Note: the PDK is modified. The flow below ran on IHP SG13G2 with a modified .lib file, in which the cells' delays, pin capacitances and power were randomly rescaled. The results are therefore not those of the original IHP SG13G2. The other PDK files (.lef, .gds, wire RC) are unchanged.

--- src/rtl/adc_pkg.sv ---
// Shared definitions for the ADC capture path: sample width, FSM encoding
// and the values the peak trackers restart from.
package adc_pkg;

    localparam int DATA_W = 10;

    typedef enum logic [1:0] {
        ST_IDLE  = 2'd0,
        ST_FLUSH = 2'd1,
        ST_RUN   = 2'd2
    } state_t;

    localparam logic [DATA_W-1:0] PEAK_MIN_INIT = '1;
    localparam logic [DATA_W-1:0] PEAK_MAX_INIT = '0;

endpackage

--- src/rtl/sync_fifo.sv ---
// Single-clock first-word-fall-through FIFO. A push into a full FIFO is
// accepted only when a pop frees a slot in the same cycle.
module sync_fifo #(
    parameter int WIDTH = 10,
    parameter int DEPTH = 16
) (
    input  logic             clk,
    input  logic             reset,
    input  logic             push,
    input  logic             pop,
    input  logic [WIDTH-1:0] din,
    output logic [WIDTH-1:0] dout,
    output logic             full,
    output logic             empty
);

    localparam int AW = $clog2(DEPTH);
    localparam logic [AW:0] FULL_CNT = (AW + 1)'(DEPTH);

    logic [WIDTH-1:0] mem [DEPTH];
    logic [AW-1:0]    wr_ptr;
    logic [AW-1:0]    rd_ptr;
    logic [AW:0]      count;
    logic             do_push;
    logic             do_pop;

    assign empty   = (count == '0);
    assign full    = (count == FULL_CNT);
    assign do_pop  = pop && !empty;
    assign do_push = push && (!full || do_pop);
    // Head reads as zero while empty so the output never shows stale data.
    assign dout    = empty ? '0 : mem[rd_ptr];

    always_ff @(posedge clk) begin
        if (do_push) begin
            mem[wr_ptr] <= din;
        end
    end

    always_ff @(posedge clk) begin
        if (reset) begin
            wr_ptr <= '0;
            rd_ptr <= '0;
            count  <= '0;
        end else begin
            if (do_push) begin
                wr_ptr <= wr_ptr + 1'b1;
            end
            if (do_pop) begin
                rd_ptr <= rd_ptr + 1'b1;
            end
            case ({do_push, do_pop})
                2'b10:   count <= count + 1'b1;
                2'b01:   count <= count - 1'b1;
                default: count <= count;
            endcase
        end
    end

endmodule

--- src/rtl/adc_capture.sv ---
// Drives the parallel ADC conversion clock, discards its pipeline-latency
// samples after start-up, buffers captures and tracks peaks/sticky errors.
//
//   state | meaning
//   IDLE  | converter clock parked low, divider held at 0
//   FLUSH | clock running, strobes counted and discarded
//   RUN   | each strobe captures one sample
module adc_capture #(
    parameter int DATA_W     = adc_pkg::DATA_W,
    parameter int CLK_DIV    = 4,
    parameter int PIPE_LAT   = 5,
    parameter int FIFO_DEPTH = 16
) (
    input  logic              clk,
    input  logic              reset,
    input  logic              enable,
    input  logic              clear_stats,
    output logic              adc_clk,
    input  logic [DATA_W-1:0] adc_data,
    input  logic              adc_otr,
    output logic [DATA_W-1:0] sample,
    output logic              sample_valid,
    input  logic              sample_ready,
    output logic              overflow,
    output logic              overrange,
    output logic [DATA_W-1:0] peak_max,
    output logic [DATA_W-1:0] peak_min
);

    import adc_pkg::*;

    localparam int CW = $clog2(CLK_DIV);
    localparam int FW = $clog2(PIPE_LAT + 2);
    localparam logic [CW-1:0]     CNT_LAST   = CW'(CLK_DIV - 1);
    localparam logic [CW-1:0]     CNT_HALF   = CW'(CLK_DIV / 2);
    localparam logic [FW-1:0]     FLUSH_LAST = FW'(PIPE_LAT);
    localparam logic [DATA_W-1:0] MIN_INIT   = {DATA_W{PEAK_MIN_INIT[0]}};
    localparam logic [DATA_W-1:0] MAX_INIT   = {DATA_W{PEAK_MAX_INIT[0]}};

    state_t            state;
    state_t            state_next;
    logic [CW-1:0]     cnt;
    logic [CW-1:0]     cnt_next;
    logic [FW-1:0]     flush_cnt;
    logic              strobe;
    logic              capture;
    logic              cap_valid;
    logic [DATA_W-1:0] cap_data;
    logic              fifo_full;
    logic              fifo_empty;
    logic              pop;
    logic              drop;

    assign strobe  = (state != ST_IDLE) && (cnt == CNT_LAST);
    assign capture = strobe && (state == ST_RUN);

    always_comb begin
        state_next = state;
        case (state)
            ST_IDLE:  if (enable) state_next = ST_FLUSH;
            ST_FLUSH: begin
                if (!enable)                       state_next = ST_IDLE;
                else if (flush_cnt == FLUSH_LAST)  state_next = ST_RUN;
            end
            ST_RUN:   if (!enable) state_next = ST_IDLE;
            default:  state_next = ST_IDLE;
        endcase
    end

    // The divider restarts from 0 on entry so every run begins with a high phase.
    assign cnt_next = (state == ST_IDLE || state_next == ST_IDLE || cnt == CNT_LAST)
                      ? '0 : cnt + 1'b1;

    always_ff @(posedge clk) begin
        if (reset) begin
            state     <= ST_IDLE;
            cnt       <= '0;
            adc_clk   <= 1'b0;
            flush_cnt <= '0;
        end else begin
            state   <= state_next;
            cnt     <= cnt_next;
            adc_clk <= (state_next != ST_IDLE) && (cnt_next < CNT_HALF);
            if (state != ST_FLUSH) begin
                flush_cnt <= '0;
            end else if (strobe && flush_cnt != FLUSH_LAST) begin
                flush_cnt <= flush_cnt + 1'b1;
            end
        end
    end

    assign pop  = sample_valid && sample_ready;
    assign drop = cap_valid && fifo_full && !pop;

    always_ff @(posedge clk) begin
        if (reset) begin
            cap_valid <= 1'b0;
            cap_data  <= '0;
            peak_max  <= MAX_INIT;
            peak_min  <= MIN_INIT;
            overrange <= 1'b0;
            overflow  <= 1'b0;
        end else begin
            cap_valid <= capture;
            if (capture) begin
                cap_data  <= adc_data;
                // A capture coinciding with a clear restarts the trackers from it.
                peak_max  <= (clear_stats || adc_data > peak_max) ? adc_data : peak_max;
                peak_min  <= (clear_stats || adc_data < peak_min) ? adc_data : peak_min;
                overrange <= (overrange && !clear_stats) || adc_otr;
            end else if (clear_stats) begin
                peak_max  <= MAX_INIT;
                peak_min  <= MIN_INIT;
                overrange <= 1'b0;
            end
            overflow <= (overflow && !clear_stats) || drop;
        end
    end

    sync_fifo #(
        .WIDTH (DATA_W),
        .DEPTH (FIFO_DEPTH)
    ) u_fifo (
        .clk   (clk),
        .reset (reset),
        .push  (cap_valid),
        .pop   (pop),
        .din   (cap_data),
        .dout  (sample),
        .full  (fifo_full),
        .empty (fifo_empty)
    );

    assign sample_valid = !fifo_empty;

endmodule

--- config.mk ---
export PLATFORM = ihp-sg13g2
export DESIGN_NAME = adc_capture
export DESIGN_NICKNAME = d
export VERILOG_FILES = /design/src/rtl/adc_pkg.sv /design/src/rtl/sync_fifo.sv /design/src/rtl/adc_capture.sv
export SDC_FILE = /design/constraint.sdc
export NUM_CORES = 1
export LEC_CHECK = 0
export BUFFER_PORTS_ARGS = -buffer_cell sg13g2_buf_2
export CORE_ASPECT_RATIO = 1.4
export CORE_MARGIN = 17
export CORE_UTILIZATION = 55
export DETAILED_ROUTE_END_ITERATION = 6
export LIB_FILES = /design/modified/sg13g2_stdcell_typ_1p20V_25C.lib
export PLACE_DENSITY = 0.86
export SYNTH_ARGS = -nofsm -noshare
export SYNTH_HDL_FRONTEND = slang
export SYNTH_SLANG_ARGS = --single-unit
export TNS_END_PERCENT = 100
--- constraint.sdc ---
create_clock -name clk -period 1.3 [get_ports clk]
set_input_delay 0.195 -clock clk [delete_from_list [all_inputs] [get_ports clk]]
set_output_delay 0.195 -clock clk [all_outputs]
set_load 0.02 [all_outputs]
--- ihp-sg13g2_excerpts/config.mk ---
# Some lines of ihp-sg13g2/config.mk
# A value set with ?= is a default, which the design's own settings replace.
export DONT_USE_CELLS += \
sg13g2_lgcp_1 \
sg13g2_sighold \
sg13g2_slgcp_1 \
sg13g2_dfrbp_2
export IO_PLACER_V ?= Metal2
export IO_PLACER_H ?= Metal3
export MIN_ROUTING_LAYER    ?= Metal2
export MAX_ROUTING_LAYER    ?= Metal5
--- ihp-sg13g2_excerpts/tech.lef ---
# Some lines of ihp-sg13g2/lef/sg13g2_tech.lef
LAYER Metal1
  TYPE ROUTING ;
  DIRECTION HORIZONTAL ;
  PITCH 0.42 ;
  WIDTH 0.16 ;
END Metal1
LAYER Metal2
  TYPE ROUTING ;
  DIRECTION VERTICAL ;
  PITCH 0.48 ;
  WIDTH 0.20 ;
END Metal2
LAYER Metal3
  TYPE ROUTING ;
  DIRECTION HORIZONTAL ;
  PITCH 0.42 ;
  WIDTH 0.20 ;
END Metal3
LAYER Metal4
  TYPE ROUTING ;
  DIRECTION VERTICAL ;
  PITCH 0.48 ;
  WIDTH 0.20 ;
END Metal4
LAYER Metal5
  TYPE ROUTING ;
  DIRECTION HORIZONTAL ;
  PITCH 0.42 ;
  WIDTH 0.20 ;
END Metal5
# Some lines of ihp-sg13g2/lef/sg13g2_stdcell.lef
SITE CoreSite
  CLASS CORE ;
  SIZE 0.48 BY 3.78 ;
END CoreSite
--- ihp-sg13g2_excerpts/setRC.tcl ---
# Some lines of ihp-sg13g2/setRC.tcl
# Resistance in kohm and capacitance in pF, per um of wire. Final timing uses extracted values instead.
set_layer_rc -layer Metal2 -resistance 2.53519E-03 -capacitance 1.69121E-04
set_layer_rc -layer Metal3 -resistance 1.54329E-03 -capacitance 1.82832E-04
set_layer_rc -layer Metal4 -resistance 6.31424E-04 -capacitance 1.66454E-04
set_layer_rc -layer Metal5 -resistance 6.84051E-04 -capacitance 8.57431E-05
set_wire_rc -signal -resistance 2.07259E-03 -capacitance 1.73072E-04
set_wire_rc -clock -resistance 2.48603E-03 -capacitance 1.44812E-04
--- ihp-sg13g2_excerpts/modified/cells.lib ---
/* modified .lib: these are not the original PDK's values */
/* Excerpt of the modified library that the flow read. It holds, for a selection of cell families,
   the type with the most total area after synthesis of the first run. Some cells of the worst setup
   path after layout of the first run are included. Delay tables are given for some arcs of that
   path, cut to the rows and columns near its slews and loads. Of an arc's conditions, only those
   that set its delay on the path are kept. Further tables are examples, with their first few index
   points only. Everything else is left out. */
/* /design/modified/sg13g2_stdcell_typ_1p20V_25C.lib (modified) */
library (sg13g2_stdcell_typ_1p20V_25C) {
  delay_model : table_lookup;
  capacitive_load_unit (1,pf);
  leakage_power_unit : "1pW";
  time_unit : "1ns";
  voltage_unit : "1V";
  nom_voltage : 1.2;
  power_lut_template (POWER_7x7ds1) {
    variable_1 : input_transition_time;
    variable_2 : total_output_net_capacitance;
  }
  lu_table_template (TIMING_DELAY_7x7ds1) {
    variable_1 : input_net_transition;
    variable_2 : total_output_net_capacitance;
  }
  power_lut_template (passive_POWER_7x1ds1) {
    variable_1 : input_transition_time;
  }
  cell (sg13g2_a21oi_1) {
    area : 9.072;
    cell_leakage_power : 83.5682;
    pin (Y) {
      direction : "output";
      function : "!((A1*A2)+B1)";
      timing () {
        related_pin : "A1";
        timing_sense : negative_unate;
        timing_type : combinational;
        cell_rise (TIMING_DELAY_7x7ds1) {
          index_1 ("0.0186, 0.0966, 0.174");
          index_2 ("0.001, 0.0234, 0.039");
          values ( \
            "0.0511321, 0.194786, 0.292922", \
            "0.0791861, 0.230167, 0.328765", \
            "0.0945429, 0.259913, 0.359765" \
          );
        }
      }
    }
    pin (A1) {
      direction : "input";
      capacitance : 0.0036167;
    }
    pin (A2) {
      direction : "input";
      capacitance : 0.00365939;
    }
    pin (B1) {
      direction : "input";
      capacitance : 0.00345395;
    }
  }
  cell (sg13g2_and2_1) {
    area : 9.072;
    cell_leakage_power : 162.38;
    pin (X) {
      direction : "output";
      function : "(A*B)";
      timing () {
        related_pin : "A";
        timing_sense : positive_unate;
        timing_type : combinational;
        cell_fall (TIMING_DELAY_7x7ds1) {
          index_1 ("0.0966, 0.174");
          index_2 ("0.001, 0.0234");
          values ( \
            "0.102529, 0.167864", \
            "0.126372, 0.193534" \
          );
        }
      }
    }
    pin (A) {
      direction : "input";
      capacitance : 0.00289852;
    }
    pin (B) {
      direction : "input";
      capacitance : 0.00289118;
    }
  }
  cell (sg13g2_buf_1) {
    area : 7.2576;
    cell_leakage_power : 115.833;
    pin (X) {
      direction : "output";
      function : "A";
      internal_power () {
        related_pin : "A";
        rise_power (POWER_7x7ds1) {
          index_1 ("0.0186, 0.0966");
          index_2 ("0.001, 0.0234");
          values ( \
            "0.00525727, 0.00563447", \
            "0.00500761, 0.00531678" \
          );
        }
      }
    }
    pin (A) {
      direction : "input";
      capacitance : 0.00181071;
    }
  }
  cell (sg13g2_buf_16) {
    area : 45.36;
    pin (X) {
      direction : "output";
      function : "A";
      timing () {
        related_pin : "A";
        timing_sense : positive_unate;
        timing_type : combinational;
        cell_rise (TIMING_DELAY_7x7ds1) {
          index_1 ("0.0186, 0.0966");
          index_2 ("0.001, 0.3744, 0.624");
          values ( \
            "0.0402981, 0.0935582, 0.125282", \
            "0.0673992, 0.121519, 0.153176" \
          );
        }
      }
    }
    pin (A) {
      direction : "input";
      capacitance : 0.0136399;
    }
  }
  cell (sg13g2_buf_8) {
    area : 23.5872;
    pin (X) {
      direction : "output";
      function : "A";
      timing () {
        related_pin : "A";
        timing_sense : positive_unate;
        timing_type : combinational;
        cell_rise (TIMING_DELAY_7x7ds1) {
          index_1 ("0.0186, 0.0966");
          index_2 ("0.001, 0.1872");
          values ( \
            "0.0402267, 0.0926719", \
            "0.0674485, 0.12074" \
          );
        }
      }
    }
    pin (A) {
      direction : "input";
      capacitance : 0.00685262;
    }
  }
  cell (sg13g2_dfrbpq_1) {
    area : 48.9888;
    cell_leakage_power : 464.57;
    pin (Q) {
      direction : "output";
      function : "IQ";
    }
    pin (CLK) {
      direction : "input";
      capacitance : 0.00293586;
      internal_power () {
        rise_power (passive_POWER_7x1ds1) {
          index_1 ("0.0186, 0.0966");
          values ( \
            "0.0114887, 0.0110869" \
          );
        }
      }
    }
    pin (D) {
      direction : "input";
      capacitance : 0.0015048;
    }
    pin (RESET_B) {
      direction : "input";
      capacitance : 0.00539186;
    }
    ff (IQ,IQN) {
      clear : "RESET_B'";
      clocked_on : "CLK";
      next_state : "D";
    }
  }
  cell (sg13g2_dfrbpq_2) {
    area : 50.8032;
    pin (Q) {
      direction : "output";
      function : "IQ";
      timing () {
        related_pin : "CLK";
        timing_sense : non_unate;
        timing_type : rising_edge;
        cell_rise (TIMING_DELAY_7x7ds1) {
          index_1 ("0.0186, 0.0966");
          index_2 ("0.001, 0.0468");
          values ( \
            "0.159105, 0.227283", \
            "0.194777, 0.262946" \
          );
        }
      }
    }
    pin (CLK) {
      direction : "input";
      capacitance : 0.0029458;
    }
    pin (D) {
      direction : "input";
      capacitance : 0.00150868;
    }
    pin (RESET_B) {
      direction : "input";
      capacitance : 0.00543856;
    }
    ff (IQ,IQN) {
      clear : "RESET_B'";
      clocked_on : "CLK";
      next_state : "D";
    }
  }
  cell (sg13g2_inv_1) {
    area : 5.4432;
    cell_leakage_power : 56.7029;
    pin (Y) {
      direction : "output";
      function : "!(A)";
      timing () {
        related_pin : "A";
        timing_sense : negative_unate;
        timing_type : combinational;
        cell_rise (TIMING_DELAY_7x7ds1) {
          index_1 ("0.0186, 0.0966, 0.174");
          index_2 ("0.001, 0.0234");
          values ( \
            "0.0250889, 0.103574", \
            "0.0485967, 0.155402", \
            "0.0603403, 0.196457" \
          );
        }
      }
    }
    pin (A) {
      direction : "input";
      capacitance : 0.0030395;
    }
  }
  cell (sg13g2_mux2_1) {
    area : 18.144;
    cell_leakage_power : 268.51;
    pin (X) {
      direction : "output";
      function : "(!S*A0)+(S*A1)";
      internal_power () {
        related_pin : "S";
        rise_power (POWER_7x7ds1) {
          index_1 ("0.0186, 0.0966, 0.174");
          index_2 ("0.001, 0.0234, 0.039");
          values ( \
            "0.0103475, 0.0107814, 0.0108128", \
            "0.0102434, 0.0106553, 0.0107218", \
            "0.0102078, 0.010539, 0.0106092" \
          );
        }
      }
    }
    pin (A0) {
      direction : "input";
      capacitance : 0.00316983;
    }
    pin (A1) {
      direction : "input";
      capacitance : 0.00328846;
    }
    pin (S) {
      direction : "input";
      capacitance : 0.00575735;
    }
  }
  cell (sg13g2_mux4_1) {
    area : 38.1024;
    pin (X) {
      direction : "output";
      function : "(A0*(!S0*!S1))+(A1*(S0*!S1))+(A2*(!S0*S1))+(A3*(S0*S1))";
      timing () {
        related_pin : "S0";
        timing_sense : negative_unate;
        timing_type : combinational;
        when : "(A2 * !A3 * S1)";
        cell_fall (TIMING_DELAY_7x7ds1) {
          index_1 ("0.0186, 0.0966, 0.174");
          index_2 ("0.001, 0.0234");
          values ( \
            "0.222112, 0.314388", \
            "0.267248, 0.359363", \
            "0.296041, 0.388056" \
          );
        }
      }
    }
    pin (A0) {
      direction : "input";
      capacitance : 0.00317194;
    }
    pin (A1) {
      direction : "input";
      capacitance : 0.0031461;
    }
    pin (A2) {
      direction : "input";
      capacitance : 0.0031704;
    }
    pin (A3) {
      direction : "input";
      capacitance : 0.0032408;
    }
    pin (S0) {
      direction : "input";
      capacitance : 0.00940361;
    }
    pin (S1) {
      direction : "input";
      capacitance : 0.00572058;
    }
  }
  cell (sg13g2_nand2_1) {
    area : 7.2576;
    cell_leakage_power : 113.744;
    pin (Y) {
      direction : "output";
      function : "!(A*B)";
      timing () {
        related_pin : "A";
        timing_sense : negative_unate;
        timing_type : combinational;
        cell_rise (TIMING_DELAY_7x7ds1) {
          index_1 ("0.0186, 0.0966, 0.174");
          index_2 ("0.001, 0.0234");
          values ( \
            "0.0245354, 0.0938091", \
            "0.047202, 0.139874", \
            "0.0585136, 0.176373" \
          );
        }
      }
    }
    pin (A) {
      direction : "input";
      capacitance : 0.00236646;
    }
    pin (B) {
      direction : "input";
      capacitance : 0.00244206;
    }
  }
  cell (sg13g2_nor2_1) {
    area : 7.2576;
    cell_leakage_power : 72.9727;
    pin (Y) {
      direction : "output";
      function : "!(A+B)";
      timing () {
        related_pin : "A";
        timing_sense : negative_unate;
        timing_type : combinational;
        cell_rise (TIMING_DELAY_7x7ds1) {
          index_1 ("0.0186, 0.0966");
          index_2 ("0.001, 0.0234");
          values ( \
            "0.0520154, 0.214417", \
            "0.0813571, 0.25301" \
          );
        }
      }
    }
    pin (A) {
      direction : "input";
      capacitance : 0.00316231;
    }
    pin (B) {
      direction : "input";
      capacitance : 0.00303582;
    }
  }
  cell (sg13g2_o21ai_1) {
    area : 9.072;
    cell_leakage_power : 102.578;
    pin (Y) {
      direction : "output";
      function : "!((A1+A2)*B1)";
      timing () {
        related_pin : "A1";
        timing_sense : negative_unate;
        timing_type : combinational;
        cell_rise (TIMING_DELAY_7x7ds1) {
          index_1 ("0.0186, 0.0966, 0.174");
          index_2 ("0.001, 0.0234");
          values ( \
            "0.0581521, 0.194555", \
            "0.082953, 0.222748", \
            "0.0990791, 0.246876" \
          );
        }
      }
    }
    pin (A1) {
      direction : "input";
      capacitance : 0.00286582;
    }
    pin (A2) {
      direction : "input";
      capacitance : 0.00283951;
    }
    pin (B1) {
      direction : "input";
      capacitance : 0.00272819;
    }
  }
  cell (sg13g2_or2_1) {
    area : 9.072;
    cell_leakage_power : 137.874;
    pin (X) {
      direction : "output";
      function : "(A+B)";
      timing () {
        related_pin : "A";
        timing_sense : positive_unate;
        timing_type : combinational;
        cell_rise (TIMING_DELAY_7x7ds1) {
          index_1 ("0.0186, 0.0966");
          index_2 ("0.001, 0.0234");
          values ( \
            "0.0445297, 0.0966494", \
            "0.073889, 0.126422" \
          );
        }
      }
    }
    pin (A) {
      direction : "input";
      capacitance : 0.00281437;
    }
    pin (B) {
      direction : "input";
      capacitance : 0.00261872;
    }
  }
  cell (sg13g2_tiehi) {
    area : 7.2576;
    cell_leakage_power : 77.8086;
    pin (L_HI) {
      direction : "output";
      function : "1";
    }
  }
  cell (sg13g2_xor2_1) {
    area : 14.5152;
    cell_leakage_power : 236.566;
    pin (X) {
      direction : "output";
      function : "(A^B)";
      timing () {
        related_pin : "A";
        timing_sense : non_unate;
        timing_type : combinational;
        cell_rise (TIMING_DELAY_7x7ds1) {
          index_1 ("0.0186, 0.0966");
          index_2 ("0.001, 0.0234, 0.039");
          values ( \
            "0.0681224, 0.221174, 0.325998", \
            "0.101314, 0.25957, 0.364735" \
          );
        }
      }
    }
    pin (A) {
      direction : "input";
      capacitance : 0.00654961;
    }
    pin (B) {
      direction : "input";
      capacitance : 0.0058546;
    }
  }
}
(results with the modified .lib)
# After elaboration in Yosys (flattened, before gate mapping)
# Memory sizes are Yosys's and may differ from the RTL's. A register that Yosys moved wholly into a read port is not among the register bits.
# Index checks and enable logic that the tools add are counted.
# totals
reg_bits	54
mem_bits_rw	160
output_inout_bits	34
mem_count	1
# mem_list
memory	words	word_bits	read_ports	rd_clocked_by_memory_dff	write_ports	line_no	source
u_fifo.mem	16	10	1	1	1	sync_fifo.sv:20	logic [WIDTH-1:0] mem [DEPTH];
# classes
n_addsub	6
order_cmp	3
n_eq_ne	11
n_mux	20
reduce_logical	32
# ops
cell	n
$mux W10	7
$logic_and A1 B1 Y1	11
$gt A10 B10 Y1	1
$lt A10 B10 Y1	1
$mux W2	5
$pmux W5 S2	1
$add A4 B1 Y4 const B	2
$mux W4	2
$reduce_bool A2 Y1	4
$logic_or A1 B1 Y1	7
$eq A2 B2 Y1 const B	3
$ne A2 B1 Y1 const B	3
$pmux W2 S3	1
$add A5 B1 Y5 const B	1
$eq A5 B5 Y1 const B	1
$logic_not A5 Y1	1
$sub A5 B1 Y5 const B	1
$eq A2 B1 Y1 const B	2
$logic_not A1 Y1	4
$logic_not A2 Y1	2
$mux W1	4
$reduce_and A2 Y1	2
$add A3 B1 Y3 const B	1
$eq A3 B3 Y1 const B	1
4 further kinds	4

# Depth between registers and ports, before layout
# Gate-level depths: netlist of the first run.
# logic_depth
word_depth	10
ltp_mapped	10
depth_no_buf	7

# Modules after synthesis
# A second synthesis of the first run with hierarchy kept.
# unflattened
cells_unflattened	837
hier_area_um2	19274.3
# by_module_without_submodules
mod	instances	cells_per_inst	area_each_um2	seq_area_each_um2
sync_fifo	1	558	15048.6	8671.0
adc_capture	1	279	4225.7	2008.5

# Worst setup path before layout of the first run
# No wires, ideal clock.
# synth_timing
path_type	flip-flop to output port
startpoint	reg (tool-made name)
endpoint	out sample[1]
t_arrival_ns	1.138
path_slack_ns	-0.033
path_stages_with_launch	6
cell_sequence	dfrbpq_1 buf_1 buf_1 mux4_1 mux4_1 and2_1
# synth_rtl
element	line_no	source
end: declaration	adc_capture.sv:21	output logic [DATA_W-1:0] sample,

# Use of the excerpt's cells after synthesis of the first run
# synth_cells_by_type
cell_type	n	total_area_um2
dfrbpq_1	218	10679.6
mux2_1	183	3320.4
mux4_1	49	1867.0
buf_1	51	370.1
and2_1	34	308.4
nor2_1	36	261.3
buf_8	11	259.5
nand2_1	33	239.5
a21oi_1	22	199.6
xor2_1	10	145.2
or2_1	11	99.8
o21ai_1	8	72.6
inv_1	11	59.9
tiehi	1	7.3
other types (22)	132	1429.5
all cells	810	19319.5

# Worst setup path after layout of the first run, arc by arc
# Extracted parasitics: loads include the wires, and delays are computed at the effective capacitance, not at the whole load.
# layout_path_start
path_type	flip-flop to output port
launch_clock_arrival_ns	0.1884
# layout_arcs
cell_type	pins	edges	input_wire_delay_ns	input_slew_ns	fanout	load_cap_pF	arc_delay_ns	t_out_ns
dfrbpq_2	CLK->Q	rise->rise	0.0000	0.0192	3	0.0201	0.1878	0.3761
buf_8	A->X	rise->rise	0.0001	0.0503	5	0.0730	0.0704	0.4467
buf_16	A->X	rise->rise	0.0019	0.0355	4	0.0579	0.0541	0.5026
mux4_1	S0->X	rise->fall	0.0005	0.0203	1	0.0118	0.2673	0.7705
mux4_1	A3->X	fall->fall	0.0002	0.0732	1	0.0197	0.2967	1.0674
and2_1	A->X	fall->fall	0.0006	0.1063	1	0.0030	0.1113	1.1794
buf_2	A->X	fall->fall	0.0000	0.0262	1	0.0234	0.0680	1.2474
# layout_path_end
t_arrival_ns	1.2477
required_ns	1.1050
path_slack_ns	-0.1427

(results with the modified .lib)
==> flow_summary.toml, run 1 <==
[yosys]
synth_seq_cells = 218
synth.cell_area_um2 = 19300
synth_cell_types = 36
yosys_warnings = 1
netlist_instances = 810
avgSynthCellArea_um2 = 23.9
seq_area_frac_synth = 0.553

[power_and_ir_drop]
leakage_nw = 1080
powerDensity_nw_per_um2 = 686
peakVddDrop_uv = 7790
p_switching_mw = 2.59
p_int_mw = 13.6
p_sw_frac = 0.160
combPwrFrac = 0.090
p_clk_frac = 0.313
power_frac_seq = 0.597

[global_route]
grt_pass1_wl_um = 51000
grt_pass1_vias = 7305
grt_max_degree = 9
track_usage = 0.0887
antenna_found_initial = 0
grt.overflow.total = 0

[cells_and_area]
final_area_um2 = 23600
mostFrequentLayoutCells = "tiehi, dfrbpq_1, mux2_1"
drive_above_1_share = 0.161
antenna_cells = 0
fin_cells = 1184
fillers = 1411
multi_input_area_um2 = 7670
seq_area_um2 = 10700
area_growth_pct = 22.0
final_common_cell = "tiehi"
nets = 1201

[sta]
final.setup.worst_slack_ps = -143
whs_ps = 165
fin_crit_sh = 1.11
worstMarginPinSlew_ps = 216
fin_setup_tns_ps = -1350
fin_crit_ps = 1440
report.final.slew_viol_count = 0
rsz0062_at_grt = "true"
slew-limit-headroom = 0.914
clock_skew_ps = 4.84
hold_violations = 0
setup_viol = 25
fmax_mhz = 693
drv_fanout = 0

[outcome]
status = "finished, violations left"
violations = "negative setup slack"

[floorplanning]
core_um2 = 34600
start_util = 0.558
design.die.area_um2 = 49200
io_pins = 50
row_count = 58
die_x_um = 192
die_h_um = 256
n_tap_cell = 0

[setup_path]
cp_max_fo = 5
critPathRequiredTime_ps = 1110
arrival_ps = 1250
cp-start-kind = "flop"
crit_path_end_kind = "output pin"
path_class = "reg -> out"

[place]
io_buffers = 49
placedCellCount = 1138
place_area_um2 = 21600
hpwl_um = 24900
gp_congestion = 0.516

[clock_network]
path_clk_slew_ps = 20
cts_buffers = 33
htree_levels = 2
clk-insertion-delay-late_ps = 190
clockBufferDepth = 3
cts_root_buffer = "buf_8"
cts_sinks = 218
cts_tree = "built"

[drt]
wire_per_inst_um = 29.5
viasPerCell = 5.90
drt_iter0_markers = 432
drt-total-wl_um = 34900
ant_nets = 0
vias = 6984
dr.pass1.iters = 4
drcViolationCount = 0

[run]
drv_cap = 0

[min_path]
hp-class = "in -> reg"
## logic make-up (layout without fill, tap and decap cells)
| kind of cell | Yosys count | count (layout) | synth area share |
|---|---|---|---|
| mux | 232 | 232 | 0.269 |
| flops | 218 | 218 | 0.553 |
| simple gates | 198 | 198 | 0.0909 |
| buf+inv | 102 | 259 | 0.0529 |
| compound gates | 43 | 43 | 0.0225 |
| xor+xnor | 16 | 16 | 0.0120 |
| other cells | 1 | 218 | 0.000376 |
## metal layers
layer / GRT usage / routed length (um) / vias to the layer above
Metal4: 0.00231 / 1680 / 0
Metal1: - / - / 3601
Metal5: 0 / 0 / -
Metal2: 0.239 / 20200 / 3197
Metal3: 0.125 / 13000 / 186
## repair_timing
action,in CTS,in global routing
setup buffers,1,11
resized for setup,45,48
hold buffers,0,0
endpoints found under the setup margin,44,167
hold endpoints to repair,0,0
pin swaps,12,16
## cells in the mapped netlist
master	instances	area share
xor2_1	10	0.0075
nor2b_1	17	0.0080
o21ai_1	8	0.0038
buf_2	13	0.0061
a221oi_1	5	0.0038
inv_1	11	0.0031
inv_2	2	0.00075
nor3_2	2	0.0017
inv_4	1	0.00056
nor2b_2	1	0.00066
nor2_1	36	0.014
and3_1	2	0.0013
nand2_1	33	0.012
dfrbpq_1	218	0.55
nor3_1	10	0.0047
buf_8	11	0.013
buf_1	51	0.019
a22oi_1	6	0.0034
tiehi	1	0.00038
a21o_1	2	0.0013
nand2b_1	24	0.011
nand3b_1	1	0.00066
mux4_1	49	0.097
a21oi_1	22	0.010
nand3_1	10	0.0047
nand2_2	3	0.0017
and2_1	34	0.016
nor2_2	1	0.00056
nand4_1	5	0.0028
mux2_1	183	0.17
and4_1	1	0.00075
nor4_1	5	0.0028
nor4_2	2	0.0023
xnor2_1	6	0.0045
or2_1	11	0.0052
buf_4	13	0.0098
## through the flow
stage / worst slack [ps] / utilization / power (mW)
after floorplan: 46.3 / - / 10.8
after global placement: -124 / 0.623 / 11.0
after detailed placement: -154 / 0.623 / 11.1
after CTS: -149 / 0.672 / 16.1
after global routing: -222 / 0.681 / 16.6
final: -143 / 0.681 / 16.2
## layout make-up
cell class,instances,share of cell area
Clock buffer,34,0.0608
Inverter,14,0.00362
Tie cell,218,0.0671
Timing Repair Buffer,211,0.0893
Multi-Input combinational cell,489,0.325
Sequential cell,218,0.454
## state kept, by name (all words and copies together) (netlist names), 2 cells and up, named ones only
register and cells:
state 2, u_fifo.rd_ptr 4, flush_cnt 3, peak_min 10
peak_max 10, u_fifo.count 5, u_fifo.mem 160, cap_data 10
cnt 2, u_fifo.wr_ptr 4
## worst max-delay path: stages (launching register included)
cell,delay [ps]
dfrbpq_2,190
buf_8,70
buf_16,50
mux4_1,270
mux4_1,300
and2_1,110
buf_2,70
## power by group through the flow
stage                     sequential (mW)  combinational, mW  clock (mW)
after global placement               9.69               1.34           0
after CTS                            9.65               1.41        5.07
after detailed placement             9.70               1.36           0
final                                9.65               1.46        5.06
after global routing                 9.66               1.58        5.31
after floorplan                      9.68               1.08           0
## path summary, 6_finish.rpt
path | slack (ps) | start | end | cells after the start
min | 170 | reset | overrange | 2
max reg2reg | -50 | peak_min[0] | peak_min[9] | 8
min reg2reg | 320 | cap_data[4] | cap_data[4] | 2
max | -140 | flop | sample[8] | 6
No activity file was read; power rests on OpenSTA's default activity.
==> run 2, diff against run 1 <==
--- a/config.mk
+++ b/config.mk
@@ -5,6 +5,7 @@
 export SDC_FILE = /design/constraint.sdc
 export NUM_CORES = 1
 export LEC_CHECK = 0
+export ABC_AREA = 1
 export BUFFER_PORTS_ARGS = -buffer_cell sg13g2_buf_2
 export CORE_ASPECT_RATIO = 1.4
 export CORE_MARGIN = 17
(results with the modified .lib)
==> flow_summary.toml, run 2 <==
[global_route]
grt_pass1_wl_um = 61700
antenna_found_initial = 0
grt.overflow.total = 0
grt_max_degree = 9
track_usage = 0.104
grt_pass1_vias = 9409

[drt]
ant_nets = 0
drt_iter0_markers = 697
drt-total-wl_um = 41000
vias = 10200
wire_per_inst_um = 23.8
viasPerCell = 5.91
dr.pass1.iters = 5
drcViolationCount = 0

[sta]
slew-limit-headroom = 0.887
fin_crit_ps = 1440
setup_viol = 13
fin_crit_sh = 1.11
rsz0062_at_grt = "true"
hold_violations = 0
drv_fanout = 0
clock_skew_ps = 9.59
report.final.slew_viol_count = 0
worstMarginPinSlew_ps = 284
final.setup.worst_slack_ps = -140
fmax_mhz = 694

[yosys]
synth.area.top_cells = "dfrbpq_1, o21ai_1, nand2_1"
synth_cell_types = 31
synthMuxAreaShare = 0
avgSynthCellArea_um2 = 15.2
netlist_instances = 1290
synth-compound-area-share = 0.215
synth.cell_area_um2 = 19700
synth_seq_cells = 218
yosysTopAreaCellShare = 0.543
synth.most_common_cell = "o21ai_1"
synth_xor_area_frac = 0.00148
ys_top_cells_by_count = "o21ai_1, nand2_1, dfrbpq_1, a21oi_1, inv_1"
yosys_warnings = 1
seq_area_frac_synth = 0.543
synthSimpleGateAreaFrac = 0.157
synth_ff_type = "dfrbpq_1"
synth_comb_area_leader = "compound AO/OA/AOI/OAI gates"
yosysTopAreaCell = "dfrbpq_1"

[cells_and_area]
area_growth_pct = 26.4
fin_cells = 1720
mostFrequentLayoutCells = "o21ai_1, tiehi, nand2_1"
final_util = 0.711
top_register = "u_fifo.mem"
nets = 1737
drive_above_1_share = 0.159
antenna_cells = 0
largest_reg_flops = 160
final_common_cell = "o21ai_1"

[setup_path]
crit_path_end_kind = "output pin"
path_class = "reg -> out"
critPathRequiredTime_ps = 1110
rr_endpoint = "u_fifo.count[4]"
worstReg2RegStart = "u_fifo.count[3]"
cp_slowest_stage_delay_ps = 190
rr_worst_depth = 12
arrival_ps = 1240
cp_max_fo = 7
slowest_stage = "dfrbpq_2"
cp-start-kind = "flop"
cp_cell_sequence = "inv_4 -> buf_1 -> buf_8 -> buf_8 -> o21ai_1 -> a21oi_1 -> o21ai_1 -> nand3_1 -> buf_2 -> a21oi_2 -> buf_2"
crit_family = "buffers and inverters"
crit_buf_inv = 6
worst-r2r-setup-slack_ps = -20

[place]
io_buffers = 49
hpwl_um = 29400
placedCellCount = 1644
gp_congestion = 0.521

[floorplanning]
io_pins = 50
die_x_um = 194
die_h_um = 258
start_util = 0.562
row_count = 58
core_um2 = 34900
n_tap_cell = 0
design.die.area_um2 = 49900

[min_path]
hold_depth = 3
hp-class = "in -> reg"
whs_endpoint = "overrange"
hold_start = "adc_otr"

[clock_network]
path_clk_slew_ps = 20
cts_root_buffer = "buf_8"
cts_sinks = 218
cts_buffers = 33
clockBufferDepth = 3
clk-insertion-delay-late_ps = 190
htree_levels = 2
cts_tree = "built"

[outcome]
violations = "negative setup slack"
status = "finished, violations left"

[power_and_ir_drop]
peakVddDrop_uv = 9060
powerDensity_nw_per_um2 = 672
leakage_nw = 959

[run]
drv_cap = 0
## run 2: cell families after synthesis
family                 count (synthesis)
AO/OA/AOI/OAI                        450
AND/OR/NAND/NOR                      387
buffers and inverters                232
flip-flops                           218
XOR/XNOR                               2
other                                  1
## run 2: area by class of cell
type                       instances  area [um2]
sequential                       218       10700
fill                            1539       10100
multi-input combinational        839        7600
timing repair buffer             281        2770
tie                              218        1580
clock buffer                      34        1430
inverter                         130         758
## run 2: tightest hold or removal path, cell delays in order
cell     delay, ps
buf_2           40
nand2_1         30
nand2_1         50
## run 2: report_power, final
group          switching [mW]  total [mW]  internal, mW
sequential             0.0413        9.59          9.55
combinational            1.22        2.04         0.822
clock                    1.82        5.06          3.24
total                    3.08        16.7          13.6
## run 2: metrics by stage
step	setup TNS, ps	total power [mW]	worst slack (ps)	hold WS, ps	instance area [um2]
2_1_floorplan	0	10.8	142	248	21200
3_3_place_gp	-378	11.2	-102	262	22200
3_5_place_dp	-924	11.3	-176	265	22200
4_1_cts	-1010	16.4	-122	167	24100
5_1_grt	-3150	17.1	-242	176	24800
6_report	-1040	16.7	-140	177	24800
## run 2: how the worst max path moves through the flow
stage,to,depth (start not counted),startpoint
floorplan,u_fifo.count[3],14,u_fifo.count[0]
global placement,u_fifo.count[3],11,u_fifo.count[3]
finish,sample[1],11,flop
CTS,sample[2],10,flop
detailed placement,u_fifo.count[3],11,u_fifo.count[3]
global route,sample[8],11,flop
## run 2: per-layer routing
metal | routed length (um) | track usage | part of all wire | up-vias
Metal1 | - | - | - | 5078
Metal2 | 22200 | 0.285 | 0.54 | 4558
Metal3 | 14900 | 0.138 | 0.36 | 523
Metal4 | 3820 | 0.00919 | 0.093 | 4
Metal5 | 34 | 0 | 0.00083 | -
## run 2: what timing repair did
item,CTS,global route
hold endpoints to repair,0,0
setup buffers,4,40
pin swaps,43,44
setup endpoints to repair,21,80
gates resized for setup,82,94
hold buffers,0,0
==> run 3, diff against run 2 <==
--- a/config.mk
+++ b/config.mk
@@ -7,12 +7,14 @@
 export LEC_CHECK = 0
 export ABC_AREA = 1
 export BUFFER_PORTS_ARGS = -buffer_cell sg13g2_buf_2
+export CELL_PAD_IN_SITES_DETAIL_PLACEMENT = 1
+export CELL_PAD_IN_SITES_GLOBAL_PLACEMENT = 2
 export CORE_ASPECT_RATIO = 1.4
 export CORE_MARGIN = 17
-export CORE_UTILIZATION = 55
+export CORE_UTILIZATION = 37
 export DETAILED_ROUTE_END_ITERATION = 6
 export LIB_FILES = /design/modified/sg13g2_stdcell_typ_1p20V_25C.lib
-export PLACE_DENSITY = 0.86
+export PLACE_DENSITY = 0.87
 export SYNTH_ARGS = -nofsm -noshare
 export SYNTH_HDL_FRONTEND = slang
 export SYNTH_SLANG_ARGS = --single-unit
(results with the modified .lib)
==> flow_summary.toml, run 3 (synthesis gave the netlist of run 2 again) <==
[place]
hpwl_um = 32900
io_buffers = 49
placedCellCount = 1657
gp_congestion = 0.507

[sta]
fmax_mhz = 699
final.setup.worst_slack_ps = -131
hold_violations = 0
report.final.slew_viol_count = 0
rsz0062_at_grt = "true"
worstMarginPinSlew_ps = 336
fin_crit_sh = 1.10
drv_fanout = 0
whs_ps = 151
slew-limit-headroom = 0.866
clock_skew_ps = 6.41
setup_viol = 9
fin_crit_ps = 1430

[cells_and_area]
seq_area_um2 = 10700
antenna_cells = 0
final_common_cell = "o21ai_1"
multi_input_area_um2 = 7560
fillers = 3684
nets = 1761
mostFrequentLayoutCells = "o21ai_1, nand2_1, tiehi"
top_register = "u_fifo.mem"
area_growth_pct = 27.6
drive_above_1_share = 0.158
largest_reg_flops = 160
fin_cells = 1744

[floorplanning]
core_um2 = 52200
row_count = 71
io_pins = 50
design.die.area_um2 = 70200
n_tap_cell = 0
start_util = 0.377
die_h_um = 307
die_x_um = 229

[power_and_ir_drop]
total_power_mw = 16.7
powerDensity_nw_per_um2 = 667
peakVddDrop_uv = 10400
leakage_nw = 2100

[outcome]
violations = "negative setup slack"
status = "finished, violations left"

[clock_network]
cts_sinks = 218
cts_buffers = 33
clockBufferDepth = 3
path_clk_slew_ps = 20
htree_levels = 2
clk-insertion-delay-late_ps = 200
cts_tree = "built"
cts_root_buffer = "buf_8"

[setup_path]
cp_max_fo = 6
worstReg2RegStart = "peak_max[5]"
cp_slowest_stage_delay_ps = 210
rr_endpoint = "peak_max[6]"
cp-start-kind = "flop"
crit_buf_inv = 5
critPathRequiredTime_ps = 1110
crit_path_end_kind = "output pin"
path_class = "reg -> out"
rr_worst_depth = 15
crit_family = "buffers and inverters"
cp_cell_sequence = "inv_4 -> buf_8 -> buf_16 -> o21ai_1 -> a21oi_1 -> o21ai_1 -> nand3_1 -> buf_2 -> a21oi_2 -> buf_2"
arrival_ps = 1240
slowest_stage = "dfrbpq_2"
worst-r2r-setup-slack_ps = 30

[drt]
ant_nets = 0
vias = 9586
wire_per_inst_um = 25.0
drcViolationCount = 0
drt_iter0_markers = 359
viasPerCell = 5.50
dr.pass1.iters = 4
drt-total-wl_um = 43500

[global_route]
grt_max_degree = 9
antenna_found_initial = 0
grt.overflow.total = 0
grt_pass1_vias = 9809
grt_pass1_wl_um = 66300
track_usage = 0.0798

[min_path]
hold_depth = 3
whs_endpoint = "overrange"
hp-class = "in -> reg"
hold_start = "adc_otr"

[run]
drv_cap = 0
[run 3: what timing repair did]
action                                  4_1_cts  5_1_grt
setup buffers                                14       42
resized for setup                            81       86
pin swaps                                    50       49
endpoints found under the setup margin       24      113
hold buffers                                  0        0
[run 3: worst max-delay path by stage]
stage	from	to	slack, ps	depth (start not counted)
after floorplan	u_fifo.count[0]	u_fifo.count[3]	140	14
after global routing	flop	sample[7]	-230	9
after CTS	flop	sample[4]	-150	8
after global placement	u_fifo.count[0]	u_fifo.count[2]	-90	9
after detailed placement	u_fifo.count[0]	u_fifo.count[1]	-100	10
final	flop	sample[8]	-130	10
[run 3: power breakdown]
group	internal (mW)	total, mW	switching [mW]
logic	0.828	2.04	1.21
clock network	3.24	5.10	1.86
registers	9.55	9.59	0.0450
[run 3: cell type report]
class	instances	area share
multi-input cells	839	0.301
repair buffers	305	0.121
inverters	130	0.0304
clock buffers	34	0.0571
tie cells	218	0.0631
flip-flops and latches	218	0.427
[run 3: stage by stage]
| step | instance area (um2) | utilization | setup slack [ps] | TNS (ps) |
|---|---|---|---|---|
| floorplan | 21200 | - | 142 | 0 |
| global placement | 22400 | 0.428 | -85.3 | -297 |
| detailed placement | 22400 | 0.428 | -104 | -632 |
| CTS | 24400 | 0.468 | -147 | -1250 |
| global route | 25100 | 0.481 | -228 | -3000 |
| finish | 25100 | 0.481 | -131 | -964 |
[run 3: routing by layer]
layer / wire length (um) / GRT usage / vias up
Metal1: - / - / 5134
Metal2: 25900 / 0.215 / 4309
Metal3: 16600 / 0.112 / 143
Metal4: 1010 / 0.00134 / 0
Metal5: 0 / 0 / -
[run 3: worst reg2reg max path, stage by stage (launching register included)]
cell	delay, ps
dfrbpq_2	180
buf_8	60
nand2_2	30
nand3_1	120
nor2_2	110
nand2_1	60
nand2_1	50
nand2_2	50
nand2_2	40
nand2_2	40
nand2_2	30
nand2_2	110
buf_2	80
nand3_1	40
nand2_1	70
nor2_1	80
